===== src/rtl/booth_pp_accum_pkg.sv =====
// Shared types and helpers for the radix-4 Booth partial-product accumulator.
package booth_pp_accum_pkg;

    // Accumulator FSM: collecting partial products, or presenting a product.
    typedef enum logic [0:0] {
        S_ACC = 1'b0,
        S_OUT = 1'b1
    } acc_state_e;

    // Number of Booth digits for an operand of the given width. Unsigned
    // operands need one extra digit to absorb the implicit zero sign bit.
    function automatic int booth_npp(input int length, input bit unsigned_mode);
        int npp;
        npp = length / 2;
        if (unsigned_mode) begin
            npp = npp + 1;
        end else begin
            npp = npp + 0;
        end
        return npp;
    endfunction

endpackage


===== src/rtl/booth_pp_accum_shift.sv =====
// Combinational weighting of one Booth partial product: sign-extend the
// LENGTH+2-bit two's-complement product to 2*LENGTH bits and scale by 4^idx.
module booth_pp_shift #(
    parameter int LENGTH = 32,
    parameter int IDX_W  = 5
) (
    input  logic [LENGTH+1:0]   pp_i,
    input  logic [IDX_W-1:0]    idx_i,
    output logic [2*LENGTH-1:0] term_o
);

    logic [2*LENGTH-1:0] pp_sext_s;
    logic [IDX_W:0]      shamt_s;

    // Sign-extend, then shift left by two bits per digit position (bits shifted
    // past 2*LENGTH are dropped, giving the mod 2^(2*LENGTH) wrap).
    always_comb begin
        pp_sext_s = {{(LENGTH-2){pp_i[LENGTH+1]}}, pp_i};
        shamt_s   = {idx_i, 1'b0};
        term_o    = pp_sext_s << shamt_s;
    end

endmodule


===== src/rtl/booth_pp_accum.sv =====
// Consumer end of the radix-4 Booth partial-product stream. Accumulates NPP
// weighted partial products (least-significant digit first) and presents the
// 2*LENGTH-bit product on a valid/ready output.
// The operand mode comes from the UNSINGED_BOOTH macro supplied by the shared
// build include; when defined an extra Booth digit is expected.
module booth_pp_accum
    import booth_pp_accum_pkg::*;
#(
    parameter int LENGTH = 32
) (
    input  logic                clk_i,
    input  logic                rst_n_i,
    input  logic                clr_i,
    input  logic [LENGTH+1:0]   pp_i,
    input  logic                pp_valid_i,
    output logic                pp_ready_o,
    output logic [2*LENGTH-1:0] prod_o,
    output logic                prod_valid_o,
    input  logic                prod_ready_i,
    output logic                busy_o
);

`ifdef UNSINGED_BOOTH
    localparam bit UNS_MODE = 1'b1;
`else
    localparam bit UNS_MODE = 1'b0;
`endif
    localparam int NPP   = booth_npp(LENGTH, UNS_MODE);
    localparam int IDX_W = $clog2(NPP + 1);
    localparam int PW    = 2 * LENGTH;

    localparam logic [IDX_W-1:0] IDX_ZERO = {IDX_W{1'b0}};
    localparam logic [IDX_W-1:0] IDX_ONE  = IDX_W'(1);
    localparam logic [IDX_W-1:0] IDX_LAST = IDX_W'(NPP - 1);
    localparam logic [PW-1:0]    ACC_ZERO = {PW{1'b0}};

    acc_state_e        state_q, state_d;
    logic [PW-1:0]     acc_q, acc_d;
    logic [IDX_W-1:0]  idx_q, idx_d;
    logic [PW-1:0]     prod_q, prod_d;
    logic              prod_valid_q, prod_valid_d;
    logic              busy_q, busy_d;

    logic [PW-1:0]     term_s;
    logic [PW-1:0]     sum_s;

    booth_pp_shift #(
        .LENGTH (LENGTH),
        .IDX_W  (IDX_W)
    ) u_shift (
        .pp_i   (pp_i),
        .idx_i  (idx_q),
        .term_o (term_s)
    );

    // Next-state logic: clear beats any handshake; otherwise accumulate in
    // S_ACC and hold the product in S_OUT until the consumer takes it.
    always_comb begin
        state_d      = state_q;
        acc_d        = acc_q;
        idx_d        = idx_q;
        prod_d       = prod_q;
        prod_valid_d = prod_valid_q;
        sum_s        = acc_q + term_s;

        if (clr_i) begin
            state_d      = S_ACC;
            acc_d        = ACC_ZERO;
            idx_d        = IDX_ZERO;
            prod_valid_d = 1'b0;
        end else begin
            case (state_q)
                S_ACC: begin
                    if (pp_valid_i) begin
                        if (idx_q == IDX_LAST) begin
                            prod_d       = sum_s;
                            prod_valid_d = 1'b1;
                            acc_d        = ACC_ZERO;
                            idx_d        = IDX_ZERO;
                            state_d      = S_OUT;
                        end else begin
                            acc_d = sum_s;
                            idx_d = idx_q + IDX_ONE;
                        end
                    end else begin
                        state_d = S_ACC;
                    end
                end
                S_OUT: begin
                    if (prod_ready_i) begin
                        prod_valid_d = 1'b0;
                        state_d      = S_ACC;
                    end else begin
                        state_d = S_OUT;
                    end
                end
                default: begin
                    state_d      = S_ACC;
                    acc_d        = ACC_ZERO;
                    idx_d        = IDX_ZERO;
                    prod_valid_d = 1'b0;
                end
            endcase
        end

        busy_d = (idx_d != IDX_ZERO);
    end

    // State, accumulator, digit counter and output registers.
    always_ff @(posedge clk_i or negedge rst_n_i) begin
        if (!rst_n_i) begin
            state_q      <= S_ACC;
            acc_q        <= ACC_ZERO;
            idx_q        <= IDX_ZERO;
            prod_q       <= ACC_ZERO;
            prod_valid_q <= 1'b0;
            busy_q       <= 1'b0;
        end else begin
            state_q      <= state_d;
            acc_q        <= acc_d;
            idx_q        <= idx_d;
            prod_q       <= prod_d;
            prod_valid_q <= prod_valid_d;
            busy_q       <= busy_d;
        end
    end

    assign pp_ready_o   = (state_q == S_ACC);
    assign prod_o       = prod_q;
    assign prod_valid_o = prod_valid_q;
    assign busy_o       = busy_q;

endmodule


===== config.mk =====
export PLATFORM = ihp-sg13g2
export DESIGN_NAME = booth_pp_accum
export DESIGN_NICKNAME = d
export VERILOG_FILES = /design/src/rtl/booth_pp_accum_pkg.sv /design/src/rtl/booth_pp_accum_shift.sv /design/src/rtl/booth_pp_accum.sv
export SDC_FILE = /design/constraint.sdc
export NUM_CORES = 1
export LEC_CHECK = 0
export BUFFER_PORTS_ARGS = -buffer_cell sg13g2_buf_2
export CELL_PAD_IN_SITES_DETAIL_PLACEMENT = 1
export CELL_PAD_IN_SITES_GLOBAL_PLACEMENT = 1
export CORE_MARGIN = 24
export CORE_UTILIZATION = 49
export CTS_BUF_LIST = sg13g2_buf_4
export DETAILED_ROUTE_END_ITERATION = 7
export GPL_ROUTABILITY_DRIVEN = 0
export PLACE_DENSITY_LB_ADDON = 0.1
export SYNTH_ARGS = -nofsm -noshare
export SYNTH_HDL_FRONTEND = slang
export SYNTH_HIERARCHICAL = 1
export SYNTH_SLANG_ARGS = --single-unit
export TNS_END_PERCENT = 1

===== constraint.sdc =====
create_clock -name clk_i -period 3.9 [get_ports clk_i]
set_input_delay 0.195 -clock clk_i [delete_from_list [all_inputs] [get_ports clk_i]]
set_output_delay 0.195 -clock clk_i [all_outputs]
set_load 0.01 [all_outputs]

==> metrics.md <==
| Metric | Value |
|---|---|
| Design Area, Final | `23300 sq um` |
| Syn Inst Count | `roughly 1600` |
| Final ANT Viol Nets | `0` |
| Final HPWL DP | `43450 microns` |
| Tightest Pin Transition | `about 0.5 ns` |
| Register Area | `roughly 6700 sq um` |
| R2R setup slack | `0.26 ns` |
| Worst-skew pair later-pin latency | `0.41 ns` |
| Commonest non-fill, non-tap cell in the layout | `o21ai_1` |
| Failing checks | `max-fanout violations` |
| Die Width | `260.0 microns` |
| Clock Sinks | `136` |
| Crit Path Class | `reg -> reg` |
| Worst vdd ir | `roughly 4700 uV` |
| YS warnings | `4` |
| CTS H-Tree Depth | `5` |
| Max-cap viol count | `0` |
| Clock Skews | `between 0.02 and 0.025 ns` |
| Avg Inst Size Synth | `13.78 sq um` |
| Multi-input logic area | `13410 sq um` |
| Vias in the first global route | `about 12000` |
| Diode count | `0` |
| Clk slew on worst S/H paths | `0.04 ns` |
| Total CTS buffers | `roughly 50` |
| TritonRoute pass-1 iters | `5` |
| CP max FO | `8` |
| Post-synthesis cell area | `22030 sq um` |
| Worst EP required | `4.16 ns` |
| Placed cell area | `~22000 sq um` |
| Initial antenna violation count | `0` |
| Arrival @ worst endpoint | `between 3 and 4 ns` |
| Most frequent cells in the layout | `245 x o21ai_1, 238 x nand2_1, 147 x buf_1` |
| I/O pins | `106` |
| Top cells by area, synth | `dfrbpq_1 30%, o21ai_1 10%, nand2_1 7.8%` |
| Tapcell Cnt | `0` |
| Power density cells | `188.7 nW/um^2` |
| GR Overflow Total | `0` |
| DR vias | `11670` |
| Final total power | `0.004397 W` |
| Crit end category | `flop` |
| Hold WC Path Type | `in -> reg` |
| Static Leak | `1227 nW` |
| Largest area contributor in the netlist | `dfrbpq_1` |
| Final setup violation count | `0` |
| Crit path time final | `between 3 and 4 ns` |
| First-pass GRT wire length | `between 80000 and 90000 microns` |
| Final net count | `1800` |
| Filler instances | `3184` |
| Core ar. | `44010 sq um` |
| Setup TNS | `0 ns` |
| FMAX | `0.2746 GHz` |
| Layout Area Growth over Synthesis | `5.791%` |
| DRT iter0 DRCs | `692` |
| Seq/Total Area, Yosys | `30.25%` |
| Buffer depth of the longest clock path | `3` |
| Die footprint | `67610 sq um` |
| GRT Total Usage | `10.29%` |
| Synth top area share | `30.25%` |
| Vias per cell | `about 6.6` |
| Slew Limit Fails | `0` |
| Worst Setup Start Kind | `flop` |
| Routed len/inst | `30.50 microns` |
| Syn nets | `1637` |
| Pin count of the biggest net entering global routing | `17` |
| Floorplan row count | `55` |
| Worst setup margin | `roughly 0.26 ns` |
| Flops & latches, synth | `136` |
| Drt total wl | `53890 microns` |
| CTS tree | `done` |
| Max-slew headroom | `80.29%` |
| Post-route DRC violation count | `0` |
| Period utilization | `93.38%` |
| Clock root cell | `buf_4` |
| Initial Util | `50.05%` |
| DP Worst Slack | `0.2071 ns` |
| Die H | `260.0 microns` |
| Outcome | `complete, but fails checks` |
| Number of hold violations in the final report | `0` |
| Fraction of layout cells with a size suffix above 1 | `10.19%` |
| Port Buffer Count | `105` |
| Most used DFF post-synth | `dfrbpq_1` |
| Synth cell types | `around 40` |
| Max-fanout violation count | `1` |
[stage by stage]
stage          utilization [%]  std cells  hold slack [ns]
2_1_floorplan                -       1598           0.2761
3_3_place_gp             50.76       1691           0.2695
3_5_place_dp             50.76       1691           0.2748
4_1_cts                  52.55       1750          0.04033
5_1_grt                  52.95       1767          0.02992
6_report                 52.95       1767          0.07856
[cell usage after synthesis, types with 3 or more instances]
cell type	instances
o21ai_1	245
nand2_1	238
dfrbpq_1	136
nor2_1	117
buf_1	99
xnor2_1	88
a21oi_1	80
xor2_1	71
mux2_1	68
a21o_1	59
inv_1	47
and2_1	39
a22oi_1	32
nor3_1	32
nand3_1	31
a221oi_1	26
or2_1	25
nand2b_1	24
buf_8	20
buf_2	19
mux4_1	18
nor2b_1	18
and3_1	13
buf_4	12
nand3b_1	7
nand4_1	5
nor4_2	4
buf_16	3
inv_2	3
nor4_1	3
or4_1	3
[final timing paths]
path,startpoint,end,cells past startpoint
setup / recovery,idx_q[0],acc_q[60],24
hold / removal,pp_valid_i,idx_q[1],4
setup reg to reg,idx_q[0],acc_q[60],24
hold reg to reg,prod_o[35],prod_o[35],2
max in group asynchronous,rst_n_i,acc_q[35],6
min in group asynchronous,rst_n_i,prod_o[3],2
[cell type report]
cell class | instances | area share, %
clock buffers | 49 | 3.052
flip-flops and latches | 136 | 28.59
repair buffers | 265 | 9.414
inverters | 50 | 1.191
multi-input cells | 1259 | 57.56
clock inverters | 8 | 0.1869
[critical path, stage by stage (launching register included)]
cell      delay (ns)
dfrbpq_1        0.22
buf_2           0.16
buf_1           0.19
mux2_1          0.25
mux2_1          0.16
a21oi_1         0.09
mux2_1          0.11
o21ai_1         0.17
buf_1           0.13
and2_1          0.11
nor2_1          0.07
nand4_1         0.20
nor4_2          0.20
nand3_1         0.15
a21o_1          0.15
a21o_2          0.17
a21oi_1         0.11
o21ai_1         0.13
buf_1           0.11
a21oi_1         0.11
o21ai_1         0.08
a21oi_1         0.13
mux2_1          0.14
xnor2_1         0.07
o21ai_1         0.10
[flip-flops by register name (all words and copies together) (netlist names)]
signal,cells
acc_q,64
prod_o,64
idx_q,5
busy_o,1
prod_valid_o,1
state_q,1
[power by group]
part	switching, W	internal, W	total [W]
Clock	0.000419	0.000465	0.000885
Sequential	0.000124	0.00204	0.00217
Combinational	0.000796	0.000548	0.00134
Total	0.00134	0.00306	0.00440
[per-layer routing]
| metal | track usage (%) | wire length (microns) |
|---|---|---|
| Metal2 | 25.69 | 28760 |
| Metal3 | 16.33 | 23640 |
| Metal4 | 0.1392 | 1487 |
| Metal5 | 0 | 0 |
[kinds of logic after synthesis]
kind of cell / synth area share, %
xor+xnor: 10.48
mux: 8.716
compound gates: 20.28
flops: 30.25
buf+inv: 8.856
simple gates: 21.42
[timing repair]
| item | CTS | global route |
|---|---|---|
| setup endpoints to repair | 0 | 12 |
| hold endpoints to repair | 7 | 1 |
| resized for setup | 0 | 1 |
| setup buffers | 0 | 16 |
| hold buffers | 2 | 1 |
(Power assumes the default switching activity.)
